This run uses the ASAP7 PDK with modified .lib files. The gates' delay, capacitance and power values were changed, so the results differ from those of the original ASAP7. The other PDK files (.lef, .gds, wire RC) are unchanged.

## config.mk

```make
export PLATFORM = asap7
export DESIGN_NAME = path_planner_bfs
export DESIGN_NICKNAME = d
export VERILOG_FILES = /design/src/rtl/path_planner_bfs_pkg.sv /design/src/rtl/path_planner_bfs_queue.sv /design/src/rtl/path_planner_bfs.sv
export SDC_FILE = /design/constraint.sdc
export NUM_CORES = 2
export LEC_CHECK = 0
export BC_NLDM_LIB_FILES = /design/modified/asap7sc7p5t_AO_RVT_FF_nldm_211120.lib /design/modified/asap7sc7p5t_INVBUF_RVT_FF_nldm_220122.lib /design/modified/asap7sc7p5t_OA_RVT_FF_nldm_211120.lib /design/modified/asap7sc7p5t_SIMPLE_RVT_FF_nldm_211120.lib /design/modified/asap7sc7p5t_SEQ_RVT_FF_nldm_220123.lib
export BUFFER_PORTS_ARGS = -buffer_cell BUFx2_ASAP7_75t_R
export CAP_MARGIN = 0
export CORE_MARGIN = 1
export CORE_UTILIZATION = 50
export CORNER = BC
export CTS_CLUSTER_SIZE = 14
export DETAILED_ROUTE_END_ITERATION = 10
export PLACE_DENSITY = 0.77
export SYNTH_ARGS = -nofsm -noshare
export SYNTH_HDL_FRONTEND = slang
export SYNTH_SLANG_ARGS = --single-unit
export TNS_END_PERCENT = 50
```

## constraint.sdc

```tcl
# times in ps, capacitances in fF
create_clock -name clk -period 620 [get_ports clk]
set_input_delay 62 -clock clk [delete_from_list [all_inputs] [get_ports clk]]
set_output_delay 62 -clock clk [all_outputs]
set_load 0.5 [all_outputs]
```

## src/rtl/path_planner_bfs_pkg.sv

```systemverilog
// path_pkg: shared FSM states, sentinel value and slot-offset helper for the BFS planner
package path_pkg;
  typedef enum logic [2:0] {IDLE, INIT, DEQ, EXPAND, TRACE, DONE} state_t;
  localparam logic [31:0] SENTINEL = '1;
  function automatic int slot_off(input int k, input int w);
    return k * w;
  endfunction
endpackage

```

## src/rtl/path_planner_bfs_queue.sv

```systemverilog
// bfs_queue: show-ahead FIFO of node indices; clear rewinds both pointers
module bfs_queue #(
  parameter int W = 5,
  parameter int DEPTH = 26
) (
  input  logic         clk,
  input  logic         rst_n,
  input  logic         push,
  input  logic         pop,
  input  logic         clear,
  input  logic [W-1:0] din,
  output logic [W-1:0] dout,
  output logic         empty
);
  localparam int PW = $clog2(DEPTH + 1);
  logic [W-1:0] mem [DEPTH];
  logic [PW-1:0] rd, wr, wr_base;
  assign wr_base = clear ? '0 : wr;
  assign empty = rd == wr;
  assign dout = mem[rd];
  // storage: a push in the clearing cycle lands in slot 0
  always_ff @(posedge clk)
    if (push) mem[wr_base] <= din;
  // pointers: each node is pushed at most once per search, so no wrap is needed
  always_ff @(posedge clk or negedge rst_n)
    if (!rst_n) begin
      rd <= '0;
      wr <= '0;
    end else begin
      wr <= wr_base + PW'(push);
      rd <= clear ? '0 : rd + PW'(pop);
    end
endmodule

```

## src/rtl/path_planner_bfs.sv

```systemverilog
// path_planner_bfs: loadable adjacency matrix with backward BFS producing a packed node path
module path_planner_bfs
  import path_pkg::*;
#(
  parameter int NODE_W = 5,
  parameter int MAX_NODES = 26,
  parameter int MAX_PATH = 20
) (
  input  logic                       clk,
  input  logic                       rst_n,
  input  logic                       adj_we,
  input  logic [NODE_W-1:0]          adj_row,
  input  logic [MAX_NODES-1:0]       adj_data,
  input  logic                       start,
  input  logic [NODE_W-1:0]          st_node,
  input  logic [NODE_W-1:0]          end_node,
  output logic                       busy,
  output logic                       done,
  output logic                       found,
  output logic                       ovf,
  output logic [NODE_W:0]            path_len,
  output logic [MAX_PATH*NODE_W-1:0] path
);
  localparam logic [NODE_W-1:0] SENT = NODE_W'(SENTINEL);
  localparam logic [NODE_W-1:0] LAST = NODE_W'(MAX_NODES - 1);
  localparam logic [NODE_W:0] PLAST = (NODE_W + 1)'(MAX_PATH - 1);
  state_t state, nxt;
  logic [MAX_NODES-1:0] adj [MAX_NODES];
  logic [MAX_NODES-1:0] visited;
  logic [NODE_W-1:0] parent [MAX_NODES];
  logic [NODE_W-1:0] st, en, u, v, cur, q_din, q_dout;
  logic q_push, q_pop, q_clr, q_empty, bad, cand;
  assign bad = int'(st) >= MAX_NODES || int'(en) >= MAX_NODES;
  assign cand = adj[v][u] && !visited[v];
  assign q_din = state == INIT ? en : v;
  bfs_queue #(.W(NODE_W), .DEPTH(MAX_NODES)) queue (
    .clk(clk), .rst_n(rst_n), .push(q_push), .pop(q_pop), .clear(q_clr),
    .din(q_din), .dout(q_dout), .empty(q_empty)
  );
  // state register
  always_ff @(posedge clk or negedge rst_n)
    if (!rst_n) state <= IDLE;
    else state <= nxt;
  // next state, queue strobes and handshake outputs
  always_comb begin
    nxt = state;
    q_push = 1'b0;
    q_pop = 1'b0;
    q_clr = 1'b0;
    case (state)
      IDLE: nxt = start ? INIT : IDLE;
      INIT: begin
        q_clr = 1'b1;
        q_push = !bad && st != en;
        nxt = (bad || st == en) ? DONE : DEQ;
      end
      DEQ: begin
        q_pop = !q_empty;
        nxt = q_empty ? DONE : EXPAND;
      end
      EXPAND: begin
        q_push = cand;
        nxt = (cand && v == st) ? TRACE : v == LAST ? DEQ : EXPAND;
      end
      TRACE: nxt = (cur == en || path_len == PLAST) ? DONE : TRACE;
      default: nxt = IDLE;
    endcase
    busy = state != IDLE && state != DONE;
    done = state == DONE;
  end
  // search bookkeeping: cleared per search, so no reset is needed
  always_ff @(posedge clk)
    if (state == INIT) begin
      visited <= '0;
      if (!bad) visited[en] <= 1'b1;
      for (int i = 0; i < MAX_NODES; i++) parent[i] <= SENT;
    end else if (state == EXPAND && cand) begin
      visited[v] <= 1'b1;
      parent[v] <= u;
    end
  // adjacency, captured nodes, scan indices and result registers
  always_ff @(posedge clk or negedge rst_n)
    if (!rst_n) begin
      for (int i = 0; i < MAX_NODES; i++) adj[i] <= '0;
      st <= '0;
      en <= '0;
      u <= '0;
      v <= '0;
      cur <= '0;
      found <= 1'b0;
      ovf <= 1'b0;
      path_len <= '0;
      path <= {MAX_PATH{SENT}};
    end else begin
      case (state)
        IDLE: begin
          if (adj_we && int'(adj_row) < MAX_NODES) adj[adj_row] <= adj_data;
          if (start) begin
            st <= st_node;
            en <= end_node;
          end
        end
        INIT: begin
          path <= {MAX_PATH{SENT}};
          path_len <= '0;
          found <= 1'b0;
          ovf <= 1'b0;
          cur <= st;
          if (!bad && st == en) begin
            path[NODE_W-1:0] <= st;
            path_len <= (NODE_W + 1)'(1);
            found <= 1'b1;
          end
        end
        DEQ: begin
          u <= q_dout;
          v <= '0;
        end
        EXPAND: v <= v + 1'b1;
        TRACE: begin
          path[slot_off(int'(path_len), NODE_W) +: NODE_W] <= cur;
          path_len <= path_len + 1'b1;
          cur <= parent[cur];
          if (cur == en) found <= 1'b1;
          else if (path_len == PLAST) ovf <= 1'b1;
        end
        default: ;
      endcase
    end
endmodule

```

## asap7_excerpts/config.mk

```make
# From asap7/config.mk (excerpt)
# The design's config.mk overrides what is set with ?=.
export DONT_USE_CELLS          = *x1p*_ASAP7* *xp*_ASAP7*
export DONT_USE_CELLS          += SDF* ICG*
export IO_PLACER_H             ?= M4
export IO_PLACER_V             ?= M5
export MIN_ROUTING_LAYER       ?= M2
export MIN_CLK_ROUTING_LAYER   ?= M4
export MAX_ROUTING_LAYER       ?= M7
```

## asap7_excerpts/tech.lef

```lef
# From asap7/lef/asap7_tech_1x_201209.lef (excerpt)
LAYER M2
  TYPE ROUTING ;
  DIRECTION HORIZONTAL ;
  WIDTH 0.018 ;
  PITCH 0.045 0.036 ;
END M2
LAYER M3
  TYPE ROUTING ;
  DIRECTION VERTICAL ;
  PITCH 0.036 ;
  WIDTH 0.018 ;
END M3
LAYER M4
  TYPE ROUTING ;
  DIRECTION HORIZONTAL ;
  PITCH 0.048 ;
  WIDTH 0.024 ;
END M4
LAYER M5
  TYPE ROUTING ;
  DIRECTION VERTICAL ;
  PITCH 0.048 ;
  WIDTH 0.024 ;
END M5
LAYER M6
  TYPE ROUTING ;
  DIRECTION HORIZONTAL ;
  PITCH 0.064 ;
  WIDTH 0.032 ;
END M6
LAYER M7
  TYPE ROUTING ;
  DIRECTION VERTICAL ;
  PITCH 0.064 ;
  WIDTH 0.032 ;
  TYPE ROUTING ;
  DIRECTION VERTICAL ;
END M7
# From asap7/lef/asap7sc7p5t_28_R_1x_220121a.lef (excerpt)
SITE asap7sc7p5t
  CLASS CORE ;
  SIZE 0.054 BY 0.270 ;
END asap7sc7p5t
```

## asap7_excerpts/setRC.tcl

```tcl
# From asap7/setRC.tcl (excerpt)
# Resistance in kohm and capacitance in fF, per um of wire. Final timing uses extracted values instead.
set_layer_rc -layer M2 -resistance 4.62311E-02 -capacitance 1.84542E-01
set_layer_rc -layer M3 -resistance 3.63251E-02 -capacitance 1.53955E-01
set_layer_rc -layer M4 -resistance 2.03083E-02 -capacitance 1.89434E-01
set_layer_rc -layer M5 -resistance 1.93005E-02 -capacitance 1.71593E-01
set_layer_rc -layer M6 -resistance 1.18619E-02 -capacitance 1.76146E-01
set_layer_rc -layer M7 -resistance 1.25311E-02 -capacitance 1.47030E-01
set_wire_rc -signal -resistance 3.23151E-02 -capacitance 1.73323E-01
set_wire_rc -clock -resistance 5.13971E-02 -capacitance 1.44549E-01
```

## asap7_excerpts/modified/cells.lib

```liberty
/* Modified .lib (not the original ASAP7 values) */
/* An excerpt, not the whole library; the values are the modified ones that the flow read. It holds,
   for a selection of cell families, the type with the most instances after synthesis. It also
   covers part of the worst setup path after layout. Some of that path's arcs have their delay
   table, with only the index points near the path's slews and loads. Where several tables fit an
   arc's edges, the slowest sets its delay; tables that set no delay on this path are left out. The
   other tables are samples, cut to their first index points. All files have the units and
   conditions of the first. Other cells, attributes and tables are omitted. */
/* /design/modified/asap7sc7p5t_AO_RVT_FF_nldm_211120.lib (modified) */
library (asap7sc7p5t_AO_RVT_FF_nldm_211120) {
  delay_model : table_lookup;
  capacitive_load_unit (1,ff);
  leakage_power_unit : "1pW";
  time_unit : "1ps";
  voltage_unit : "1V";
  nom_voltage : 0.77;
  lu_table_template (delay_template_7x7_x1) {
    variable_1 : input_net_transition;
    variable_2 : total_output_net_capacitance;
  }
  power_lut_template (power_template_7x7_x1) {
    variable_1 : input_transition_time;
    variable_2 : total_output_net_capacitance;
  }
  cell (AO21x1_ASAP7_75t_R) {
    area : 0.08748;
    leakage_power () {
      value : 51.6695;
    }
    pin (Y) {
      direction : output;
      function : "(A1 * A2) + (B)";
      max_capacitance : 46.08;
      internal_power () {
        related_pin : "B";
        when : "(!A1 * !A2)";
        rise_power (power_template_7x7_x1) {
          index_1 ("5, 10, 20");
          index_2 ("0.72, 1.44");
          values ( \
            "0.109615, 0.114772", \
            "0.104352, 0.108596", \
            "0.10127, 0.105117" \
          );
        }
      }
    }
    pin (A1) {
      direction : input;
      capacitance : 0.830811;
      rise_capacitance : 0.830811;
      fall_capacitance : 0.81954;
    }
    pin (A2) {
      direction : input;
      capacitance : 0.849792;
      rise_capacitance : 0.849792;
      fall_capacitance : 0.849561;
    }
    pin (B) {
      direction : input;
      capacitance : 0.85018;
      rise_capacitance : 0.839936;
      fall_capacitance : 0.85018;
    }
  }
  cell (AOI21x1_ASAP7_75t_R) {
    area : 0.11664;
    pin (Y) {
      direction : output;
      function : "(!A1 * !B) + (!A2 * !B)";
      max_capacitance : 23.04;
      timing () {
        related_pin : "B";
        timing_sense : negative_unate;
        timing_type : combinational;
        when : "(A1 * !A2)";
        cell_rise (delay_template_7x7_x1) {
          index_1 ("10, 20, 40");
          index_2 ("0.72, 1.44, 2.88");
          values ( \
            "10.5822, 12.8262, 17.1977", \
            "13.3898, 16.21, 20.9217", \
            "17.1435, 20.8505, 27.0227" \
          );
        }
      }
    }
    pin (A1) {
      direction : input;
      capacitance : 1.66132;
      rise_capacitance : 1.6392;
      fall_capacitance : 1.66132;
    }
    pin (A2) {
      direction : input;
      capacitance : 1.46029;
      rise_capacitance : 1.45905;
      fall_capacitance : 1.46029;
    }
    pin (B) {
      direction : input;
      capacitance : 1.66377;
      rise_capacitance : 1.66377;
      fall_capacitance : 1.66043;
    }
  }
}
/* /design/modified/asap7sc7p5t_INVBUF_RVT_FF_nldm_220122.lib (modified) */
library (asap7sc7p5t_INVBUF_RVT_FF_nldm_211120) {
  lu_table_template (delay_template_7x7_x1) {
    variable_1 : input_net_transition;
    variable_2 : total_output_net_capacitance;
  }
  cell (BUFx12f_ASAP7_75t_R) {
    area : 0.26244;
    pin (Y) {
      direction : output;
      function : "A";
      max_capacitance : 368.64;
      timing () {
        related_pin : "A";
        timing_sense : positive_unate;
        timing_type : combinational;
        cell_fall (delay_template_7x7_x1) {
          index_1 ("10, 20, 40");
          index_2 ("5.76, 11.52, 23.04");
          values ( \
            "21.3364, 24.0286, 28.5511", \
            "25.9716, 28.6847, 33.234", \
            "32.6854, 35.5375, 40.2374" \
          );
        }
      }
    }
    pin (A) {
      direction : input;
      capacitance : 3.09608;
      rise_capacitance : 3.09608;
      fall_capacitance : 3.09032;
    }
  }
  cell (BUFx2_ASAP7_75t_R) {
    area : 0.0729;
    leakage_power () {
      value : 33.9217;
    }
    pin (Y) {
      direction : output;
      function : "A";
      max_capacitance : 92.16;
    }
    pin (A) {
      direction : input;
      capacitance : 0.68668;
      rise_capacitance : 0.68668;
      fall_capacitance : 0.68628;
    }
  }
  cell (INVx1_ASAP7_75t_R) {
    area : 0.04374;
    leakage_power () {
      value : 25.1145;
    }
    pin (Y) {
      direction : output;
      function : "!A";
      max_capacitance : 46.08;
      timing () {
        related_pin : "A";
        timing_sense : negative_unate;
        timing_type : combinational;
        cell_rise (delay_template_7x7_x1) {
          index_1 ("5, 10");
          index_2 ("0.72, 1.44, 2.88");
          values ( \
            "5.50842, 7.60293, 11.7043", \
            "7.07598, 9.38648, 13.4694" \
          );
        }
      }
    }
    pin (A) {
      direction : input;
      capacitance : 0.690553;
      rise_capacitance : 0.690515;
      fall_capacitance : 0.690553;
    }
  }
}
/* /design/modified/asap7sc7p5t_OA_RVT_FF_nldm_211120.lib (modified) */
library (asap7sc7p5t_OA_RVT_FF_nldm_211120) {
  lu_table_template (delay_template_7x7_x1) {
    variable_1 : input_net_transition;
    variable_2 : total_output_net_capacitance;
  }
  cell (OA211x2_ASAP7_75t_R) {
    area : 0.11664;
    leakage_power () {
      value : 69.2181;
    }
    pin (Y) {
      direction : output;
      function : "(A1 * B * C) + (A2 * B * C)";
      max_capacitance : 92.16;
      timing () {
        related_pin : "A1";
        timing_sense : positive_unate;
        timing_type : combinational;
        cell_fall (delay_template_7x7_x1) {
          index_1 ("20, 40, 80");
          index_2 ("1.44, 2.88, 5.76, 11.52");
          values ( \
            "37.0291, 41.0612, 47.629, 58.8071", \
            "42.9644, 47.0745, 53.6967, 64.8971", \
            "52.1023, 56.3888, 63.2634, 74.7246" \
          );
        }
      }
    }
    pin (A1) {
      direction : input;
      capacitance : 0.708927;
      rise_capacitance : 0.702997;
      fall_capacitance : 0.708927;
    }
    pin (A2) {
      direction : input;
      capacitance : 0.747249;
      rise_capacitance : 0.746788;
      fall_capacitance : 0.747249;
    }
    pin (B) {
      direction : input;
      capacitance : 0.572492;
      rise_capacitance : 0.572492;
      fall_capacitance : 0.563681;
    }
    pin (C) {
      direction : input;
      capacitance : 0.585912;
      rise_capacitance : 0.585912;
      fall_capacitance : 0.575276;
    }
  }
}
/* /design/modified/asap7sc7p5t_SIMPLE_RVT_FF_nldm_211120.lib (modified) */
library (asap7sc7p5t_SIMPLE_RVT_FF_nldm_250407) {
  lu_table_template (delay_template_7x7) {
    variable_1 : input_net_transition;
    variable_2 : total_output_net_capacitance;
  }
  power_lut_template (power_template_7x7) {
    variable_1 : input_transition_time;
    variable_2 : total_output_net_capacitance;
  }
  cell (AND3x1_ASAP7_75t_R) {
    area : 0.08748;
    cell_leakage_power : 29.6619;
    leakage_power () {
      value : 29.6619;
    }
    pin (Y) {
      direction : output;
      function : "(A * B * C)";
      max_capacitance : 46.08;
      timing () {
        related_pin : "A";
        timing_sense : positive_unate;
        timing_type : combinational;
        cell_fall (delay_template_7x7) {
          index_1 ("10, 20");
          index_2 ("0.72, 1.44, 2.88, 5.76");
          values ( \
            "16.0214, 18.608, 23.3399, 32.4256", \
            "19.2735, 21.9544, 26.767, 35.8856" \
          );
        }
      }
    }
    pin (A) {
      direction : input;
      capacitance : 0.692521;
      rise_capacitance : 0.691567;
      fall_capacitance : 0.692521;
    }
    pin (B) {
      direction : input;
      capacitance : 0.649194;
      rise_capacitance : 0.649194;
      fall_capacitance : 0.637353;
    }
    pin (C) {
      direction : input;
      capacitance : 0.684142;
      rise_capacitance : 0.684142;
      fall_capacitance : 0.671487;
    }
  }
  cell (NAND2x1_ASAP7_75t_R) {
    area : 0.08748;
    cell_leakage_power : 49.6555;
    leakage_power () {
      value : 49.6555;
    }
    pin (Y) {
      direction : output;
      function : "(!A) + (!B)";
      max_capacitance : 46.08;
      timing () {
        related_pin : "A";
        timing_sense : negative_unate;
        timing_type : combinational;
        cell_fall (delay_template_7x7) {
          index_1 ("5, 10");
          index_2 ("0.72, 1.44, 2.88");
          values ( \
            "8.90075, 11.2557, 15.8631", \
            "10.247, 12.8614, 17.5306" \
          );
        }
      }
    }
    pin (A) {
      direction : input;
      capacitance : 1.20846;
      rise_capacitance : 1.20846;
      fall_capacitance : 1.17075;
    }
    pin (B) {
      direction : input;
      capacitance : 1.21022;
      rise_capacitance : 1.20841;
      fall_capacitance : 1.21022;
    }
  }
  cell (NOR2x1_ASAP7_75t_R) {
    area : 0.08748;
    cell_leakage_power : 22.9365;
    leakage_power () {
      value : 22.9365;
    }
    pin (Y) {
      direction : output;
      function : "(!A * !B)";
      max_capacitance : 46.08;
      timing () {
        related_pin : "A";
        timing_sense : negative_unate;
        timing_type : combinational;
        cell_rise (delay_template_7x7) {
          index_1 ("5, 10");
          index_2 ("0.72, 1.44, 2.88");
          values ( \
            "12.4933, 15.9716, 22.7748", \
            "14.7373, 18.3267, 25.1639" \
          );
        }
      }
      internal_power () {
        related_pin : "B";
        rise_power (power_template_7x7) {
          index_1 ("5, 10");
          index_2 ("0.72, 1.44, 2.88");
          values ( \
            "0.402116, 0.411409, 0.418883", \
            "0.391784, 0.399491, 0.409647" \
          );
        }
      }
    }
    pin (A) {
      direction : input;
      capacitance : 1.23107;
      rise_capacitance : 1.18961;
      fall_capacitance : 1.23107;
    }
    pin (B) {
      direction : input;
      capacitance : 1.24773;
      rise_capacitance : 1.24773;
      fall_capacitance : 1.24552;
    }
  }
  cell (OR3x1_ASAP7_75t_R) {
    area : 0.08748;
    cell_leakage_power : 42.956;
    leakage_power () {
      value : 42.956;
    }
    pin (Y) {
      direction : output;
      function : "(A) + (B) + (C)";
      max_capacitance : 46.08;
    }
    pin (A) {
      direction : input;
      capacitance : 0.83673;
      rise_capacitance : 0.83673;
      fall_capacitance : 0.835158;
    }
    pin (B) {
      direction : input;
      capacitance : 0.784879;
      rise_capacitance : 0.769869;
      fall_capacitance : 0.784879;
    }
    pin (C) {
      direction : input;
      capacitance : 0.827223;
      rise_capacitance : 0.810449;
      fall_capacitance : 0.827223;
    }
  }
  cell (OR4x1_ASAP7_75t_R) {
    area : 0.10206;
    pin (Y) {
      direction : output;
      function : "(A) + (B) + (C) + (D)";
      max_capacitance : 46.08;
      timing () {
        related_pin : "A";
        timing_sense : positive_unate;
        timing_type : combinational;
        cell_fall (delay_template_7x7) {
          index_1 ("5, 10, 20");
          index_2 ("0.72, 1.44");
          values ( \
            "32.3327, 36.6163", \
            "33.8962, 38.1856", \
            "37.9262, 42.1947" \
          );
        }
      }
    }
    pin (A) {
      direction : input;
      capacitance : 0.84087;
      rise_capacitance : 0.84087;
      fall_capacitance : 0.838886;
    }
    pin (B) {
      direction : input;
      capacitance : 0.785466;
      rise_capacitance : 0.770744;
      fall_capacitance : 0.785466;
    }
    pin (C) {
      direction : input;
      capacitance : 0.783788;
      rise_capacitance : 0.767572;
      fall_capacitance : 0.783788;
    }
    pin (D) {
      direction : input;
      capacitance : 0.806967;
      rise_capacitance : 0.789338;
      fall_capacitance : 0.806967;
    }
  }
  cell (TIEHIx1_ASAP7_75t_R) {
    area : 0.04374;
    cell_leakage_power : 0.683228;
    leakage_power () {
      value : 0.683228;
    }
    pin (H) {
      direction : output;
      function : "1";
    }
  }
  cell (XOR2x2_ASAP7_75t_R) {
    area : 0.16038;
    cell_leakage_power : 74.1284;
    leakage_power () {
      value : 74.1284;
    }
    pin (Y) {
      direction : output;
      function : "(A * !B) + (!A * B)";
      max_capacitance : 92.16;
      timing () {
        related_pin : "A";
        timing_sense : non_unate;
        timing_type : combinational;
        cell_rise (delay_template_7x7) {
          index_1 ("5, 10");
          index_2 ("1.44, 2.88, 5.76");
          values ( \
            "33.7981, 37.5807, 44.0198", \
            "35.945, 39.7336, 46.1714" \
          );
        }
      }
    }
    pin (A) {
      direction : input;
      capacitance : 0.926118;
      rise_capacitance : 0.854409;
      fall_capacitance : 0.926118;
    }
    pin (B) {
      direction : input;
      capacitance : 1.00602;
      rise_capacitance : 1.00602;
      fall_capacitance : 0.999936;
    }
  }
}
/* /design/modified/asap7sc7p5t_SEQ_RVT_FF_nldm_220123.lib (modified) */
library (asap7sc7p5t_SEQ_RVT_FF_nldm_220123) {
  lu_table_template (delay_template_7x7) {
    variable_1 : input_net_transition;
    variable_2 : total_output_net_capacitance;
  }
  power_lut_template (passive_power_template_7x1) {
    variable_1 : input_transition_time;
  }
  cell (DFFASRHQNx1_ASAP7_75t_R) {
    area : 0.37908;
    leakage_power () {
      value : 112.496;
    }
    pin (QN) {
      direction : output;
      function : "IQN";
      max_capacitance : 46.08;
      timing () {
        related_pin : "CLK";
        timing_sense : non_unate;
        timing_type : rising_edge;
        cell_rise (delay_template_7x7) {
          index_1 ("10, 20");
          index_2 ("1.44, 2.88");
          values ( \
            "44.5211, 50.7034", \
            "47.3918, 53.5736" \
          );
        }
      }
    }
    pin (CLK) {
      direction : input;
      capacitance : 0.578625;
      rise_capacitance : 0.578625;
      fall_capacitance : 0.578402;
      internal_power () {
        when : "(!D * !RESETN * !SETN * !QN)";
        rise_power (passive_power_template_7x1) {
          index_1 ("5, 10");
          values ( \
            "0.344535, 0.33955" \
          );
        }
      }
    }
    pin (D) {
      direction : input;
      capacitance : 0.716943;
      rise_capacitance : 0.716943;
      fall_capacitance : 0.713588;
    }
    pin (RESETN) {
      direction : input;
      capacitance : 0.923345;
      rise_capacitance : 0.923345;
      fall_capacitance : 0.920348;
    }
    pin (SETN) {
      direction : input;
      capacitance : 1.33913;
      rise_capacitance : 1.33643;
      fall_capacitance : 1.33913;
    }
    ff (IQN,IQNN) {
      clear : "!SETN";
      clocked_on : "CLK";
      next_state : "!D";
      preset : "!RESETN";
    }
  }
}
```

Results with the modified .lib:
* Cells and area after synthesis, for the excerpt's cell types
** Cells by type
- AO21x1 :: count 998, area 87.305 um^2
- DFFASRHQNx1 :: count 822, area 311.604 um^2
- NOR2x1 :: count 745, area 65.173 um^2
- INVx1 :: count 533, area 23.313 um^2
- BUFx2 :: count 506, area 36.887 um^2
- NAND2x1 :: count 374, area 32.718 um^2
- OA211x2 :: count 319, area 37.208 um^2
- AND3x1 :: count 218, area 19.071 um^2
- OR3x1 :: count 168, area 14.697 um^2
- AOI21x1 :: count 160, area 18.662 um^2
- OR4x1 :: count 33, area 3.368 um^2
- XOR2x2 :: count 17, area 2.726 um^2
- BUFx12f :: count 1, area 0.262 um^2
- TIEHIx1 :: count 1, area 0.044 um^2
- types not in the excerpt (33) :: count 1255, area 194.920 um^2
- all cells :: count 6150, area 847.958 um^2

* Worst setup path after layout, arc by arc
Extracted parasitics: loads include the wires, and delays are computed at the effective capacitance, not at the whole load.
** Launch
- Path type :: flip-flop to flip-flop
- Launch clock arrival :: 149.6 ps
** Arcs
- DFFASRHQNx1 :: arc CLK -> QN, edges rise -> rise, input wire delay 0.0 ps, input slew 18.4 ps, fanout 2, load 2.60 fF, cell delay 51.8 ps
- BUFx6f :: arc A -> Y, edges rise -> rise, input wire delay 0.2 ps, input slew 27.4 ps, fanout 7, load 16.59 fF, cell delay 33.0 ps
- BUFx12f :: arc A -> Y, edges rise -> rise, input wire delay 7.1 ps, input slew 40.5 ps, fanout 6, load 12.79 fF, cell delay 31.7 ps
- BUFx6f :: arc A -> Y, edges rise -> rise, input wire delay 4.4 ps, input slew 23.3 ps, fanout 2, load 2.17 fF, cell delay 23.7 ps
- NAND2x1 :: arc A -> Y, edges rise -> fall, input wire delay 0.3 ps, input slew 9.3 ps, fanout 1, load 0.62 fF, cell delay 9.7 ps
- OA211x2 :: arc C -> Y, edges fall -> fall, input wire delay 0.0 ps, input slew 15.6 ps, fanout 1, load 0.82 fF, cell delay 42.4 ps
- OR3x1 :: arc B -> Y, edges fall -> fall, input wire delay 0.0 ps, input slew 13.8 ps, fanout 1, load 0.68 fF, cell delay 31.2 ps
- OA211x2 :: arc B -> Y, edges fall -> fall, input wire delay 0.1 ps, input slew 15.4 ps, fanout 1, load 1.78 fF, cell delay 42.7 ps
- OR4x1 :: arc A -> Y, edges fall -> fall, input wire delay 0.4 ps, input slew 18.9 ps, fanout 1, load 0.78 fF, cell delay 37.8 ps
- OA211x2 :: arc C -> Y, edges fall -> fall, input wire delay 0.1 ps, input slew 15.2 ps, fanout 1, load 2.06 fF, cell delay 45.8 ps
- OA211x2 :: arc A1 -> Y, edges fall -> fall, input wire delay 0.3 ps, input slew 21.6 ps, fanout 2, load 2.26 fF, cell delay 39.6 ps
- OA211x2 :: arc A1 -> Y, edges fall -> fall, input wire delay 0.4 ps, input slew 21.5 ps, fanout 3, load 3.35 fF, cell delay 42.4 ps
- AND2x6 :: arc A -> Y, edges fall -> fall, input wire delay 0.3 ps, input slew 23.6 ps, fanout 10, load 16.43 fF, cell delay 38.6 ps
- BUFx12f :: arc A -> Y, edges fall -> fall, input wire delay 0.9 ps, input slew 27.2 ps, fanout 5, load 17.40 fF, cell delay 31.8 ps
- BUFx12f :: arc A -> Y, edges fall -> fall, input wire delay 4.7 ps, input slew 25.6 ps, fanout 8, load 19.54 fF, cell delay 31.1 ps
- BUFx12f :: arc A -> Y, edges fall -> fall, input wire delay 6.6 ps, input slew 31.1 ps, fanout 7, load 7.74 fF, cell delay 30.2 ps
- AND3x1 :: arc A -> Y, edges fall -> fall, input wire delay 1.5 ps, input slew 14.0 ps, fanout 1, load 1.91 fF, cell delay 21.4 ps
- AOI21x1 :: arc B -> Y, edges fall -> rise, input wire delay 0.2 ps, input slew 18.5 ps, fanout 1, load 0.76 fF, cell delay 13.1 ps
** At the end point
- Data arrival time :: 775.1 ps
- Data required time :: 745.7 ps
- Setup slack :: -29.4 ps

Results with the modified .lib:
==> impl_metrics.tcl <==
set metrics [dict create \
    p_leak_uw 0.311 \
    slew_headroom_pct -20.0 \
    p_clk_share_pct 16.6 \
    synth_top_cell_area_share_pct 36.7 \
    cap_violations 0 \
    combPwrFrac_pct 41.4 \
    clock_skew_ps 18.8 \
    hpwl_um 14400 \
    vdd_ir_drop_max_mv 4.98 \
    clock-sinks 1108 \
    cts_tree "built" \
    syn_area_per_cell_um2 0.138 \
    power.switching_uw 5230 \
    cp_data_arrival_time_ps 775 \
    outcome "complete, but fails checks" \
    path_class "register to register" \
    hold_violations 0 \
    tightest_slew_ps 384 \
    power.total_uw 12500 \
    fin_ws_ps -29.4 \
    ys_ff_latch 1108 \
    period_share_pct 105 \
    ys_types 47 \
    drc_errors 0 \
    die_width_um 43.2 \
    setup_viol 259 \
    synth_area_leaders "DFFASRHQNx1, AO21x1, DFFHQNx1" \
    grt_pass1_vias 54400 \
    path_buf_inv 6 \
    viasPerCell 8.33 \
    p_int_uw 7240 \
    antenna_cells 0 \
    grt_max_degree 108 \
    crit_slowest_cell "DFFASRHQNx1" \
    path_delay_family "compound AO/OA/AOI/OAI gates" \
    clk_pin_slew_ps 19 \
    pwr-share-seq_pct 42.0 \
    wl_per_cell_um 2.90 \
    yosys_warnings 3 \
    ys_async_sr_fraction_pct 74.2 \
    synth_seq_area_share_pct 46.6 \
    end_kind "register" \
    required_ps 746 \
    rsz0062_at_grt "yes" \
    crit_path_cell_trace "BUFx6f, BUFx12f, BUFx6f, NAND2x1, OA211x2, OR3x1, OA211x2, OR4x1, OA211x2, OA211x2, OA211x2, AND2x6, BUFx12f, BUFx12f, BUFx12f, AND3x1, AOI21x1" \
    vias 62600 \
    h-tree-depth 3 \
    core.rowCount 152 \
    cts_buffers 89 \
    finalMaxSlewViolations 129 \
    p_sw_share_pct 41.9 \
    syn-cell-area_um2 848 \
    layout-drive-gt1-share_pct 23.1 \
    drt_wl_total_um 21800 \
    die_height_um 43.2 \
    fp.coreArea_um2 1690 \
    cp-start-kind "register" \
    final_nets 7140 \
    ys.flop_type "DFFASRHQNx1" \
    stdcell_area_um2 948 \
    gp_congestion 0.601 \
    drt_pass1_iterations 5 \
    cts_root_buf "BUFx8" \
    cpMostUsedCell "OA211x2" \
    hold_path.class "primary input to register" \
    critPathMaxStageDelay_ps 52 \
    clock_latency_ps 152 \
    fin_setup_tns_ps -4219 \
    synthesis.instances 6150 \
    dieArea_um2 1860 \
    violations "slew limit, setup timing" \
    port_buffers 154 \
    area_delta_synth_final_pct 11.8 \
    postRouteAntennaNets 0 \
    floorplan.initialDensity_pct 50.2 \
    grt-ovfl-total 0 \
    yosys.area.top_type "DFFASRHQNx1" \
    grt_pass1_wl_um 32200 \
    fmax_ghz 1.54 \
    grt_usage_pct 13.7 \
    fin_crit_ps 649 \
    p_per_area_nw_per_um2 13100 \
    path_max_fanout 10 \
    design.portCount 155 \
    drt_iter0_drc 1958 \
    dpl_cell_area_um2 895 \
    clock_path_buffers 3 \
]
synth_stat cells (21+ instances only):
cell	number
OA21x2	193
BUFx2	506
AO32x1	23
AND3x1	218
BUFx3	51
OR3x1	168
OAI21x1	78
AOI21x1	160
NAND2x1	374
OR2x2	57
INVx1	533
AND2x2	211
AND4x1	61
OR4x1	33
OA211x2	319
OAI22x1	62
AOI211x1	21
AO21x1	998
DFFHQNx1	286
DFFASRHQNx1	822
AO221x1	61
NOR2x1	745
worst register-to-register path, stage by stage, from the launching register on:
cell         delay [ps]
DFFASRHQNx1          52
BUFx6f               33
BUFx12f              39
BUFx6f               28
NAND2x1              10
OA211x2              42
OR3x1                31
OA211x2              43
OR4x1                38
OA211x2              46
OA211x2              40
OA211x2              43
AND2x6               39
BUFx12f              33
BUFx12f              36
BUFx12f              37
AND3x1               23
AOI21x1              13
cell type report:
cell class | count | area [µm²]
flip-flops and latches | 1108 | 395
well taps | 381 | 11.1
fillers | 7885 | 741
clock buffers | 127 | 30.2
clock inverters | 7 | 2.65
repair buffers | 602 | 60.6
inverters | 535 | 23.5
tie cells | 822 | 36.0
multi-input cells | 3937 | 389
layer usage:
metal	global-route usage, %	routed length [µm]	up-vias
M7	0.0533	5	-
M5	2.30	489	14
M1	-	-	21800
M2	32.5	6760	34500
M3	28.6	10900	5937
M6	0.0726	20	4
M4	3.46	3640	410
power groups by stage:
stage / clock [µW] / combinational (µW) / sequential (µW)
floorplan: 0 / 4230 / 5130
global placement: 0 / 4870 / 5300
global route: 2150 / 5350 / 5280
detailed placement: 0 / 4920 / 5310
finish: 2070 / 5160 / 5240
CTS: 2060 / 5070 / 5220
state kept, by name (all words and copies together) (netlist names), 6 cells and up:
name	cells
queue.mem	130
path_len	6
adj	676
parent	130
path	100
visited	26
repair_timing:
| action | in CTS | in global routing |
|---|---|---|
| endpoints found under the hold margin | 730 | 0 |
| setup endpoints to repair | 276 | 283 |
| cloned | 17 | 5 |
| pin swaps | 15 | 22 |
| resized for setup | 96 | 29 |
| setup buffers | 19 | 8 |
| hold buffers | 115 | 0 |
worst paths after layout:
kind | end | depth (start not counted) | slack [ps] | from
min in group asynchronous | adj[172]$_DFFE_PN0P_ | 3 | 15 | rst_n
setup reg to reg | queue.mem[7][1]$_DFFE_PP_ | 17 | -29 | v[1]$_DFFE_PN0P_
setup / recovery | queue.mem[7][1]$_DFFE_PP_ | 17 | -29 | v[1]$_DFFE_PN0P_
max in group asynchronous | adj[104]$_DFFE_PN0P_ | 3 | 456 | rst_n
hold reg to reg | queue.mem[3][4]$_DFFE_PP_ | 1 | 42 | queue.mem[3][4]$_DFFE_PP_
hold / removal | adj[399]$_DFFE_PN0P_ | 3 | 11 | adj_data[9]
kinds of logic (layout without fill, tap and decap cells):
kind of cell / after synthesis / count (layout) / share of synthesized area (%)
compound gates: 1986 / 1986 / 24.6
xor+xnor: 26 / 26 / 0.492
buf+inv: 1104 / 1271 / 7.84
flops: 1108 / 1108 / 46.6
other cells: 1 / 822 / 0.00516
simple gates: 1925 / 1925 / 20.5
cell usage in the layout (no fill, tap or decap), types with 26 or more instances in the layout:
| cell | Yosys | routed |
|---|---|---|
| BUFx2 | 506 | 306 |
| AND4x1 | 61 | 59 |
| OR2x2 | 57 | 57 |
| OA21x2 | 193 | 193 |
| AOI21x1 | 160 | 160 |
| AO21x1 | 998 | 998 |
| AND2x2 | 211 | 208 |
| OAI21x1 | 78 | 78 |
| AO221x1 | 61 | 60 |
| BUFx16f | 0 | 80 |
| OR3x1 | 168 | 166 |
| NAND2x1 | 374 | 364 |
| NAND2x2 | 16 | 26 |
| BUFx12f | 1 | 26 |
| NOR2x1 | 745 | 743 |
| BUFx3 | 51 | 170 |
| DFFASRHQNx1 | 822 | 822 |
| TIEHIx1 | 1 | 822 |
| AND3x1 | 218 | 205 |
| OAI22x1 | 62 | 62 |
| INVx1 | 533 | 532 |
| OR4x1 | 33 | 33 |
| BUFx6f | 5 | 112 |
| OA211x2 | 319 | 319 |
| DFFHQNx1 | 286 | 286 |
per-stage QoR:
step | setup WS (ps) | hold slack [ps] | cells | util (%)
after floorplan | 43.5 | 34.7 | 6971 | -
after global placement | -20.4 | 41.4 | 7222 | 53.0
after detailed placement | -26.9 | 41.8 | 7222 | 53.0
after CTS | -12.4 | 0.162 | 7507 | 56.0
after global routing | -34.6 | 4.95 | 7519 | 56.1
final | -29.4 | 11.4 | 7519 | 56.1
Note: power is estimated with default switching activity, not from simulation.
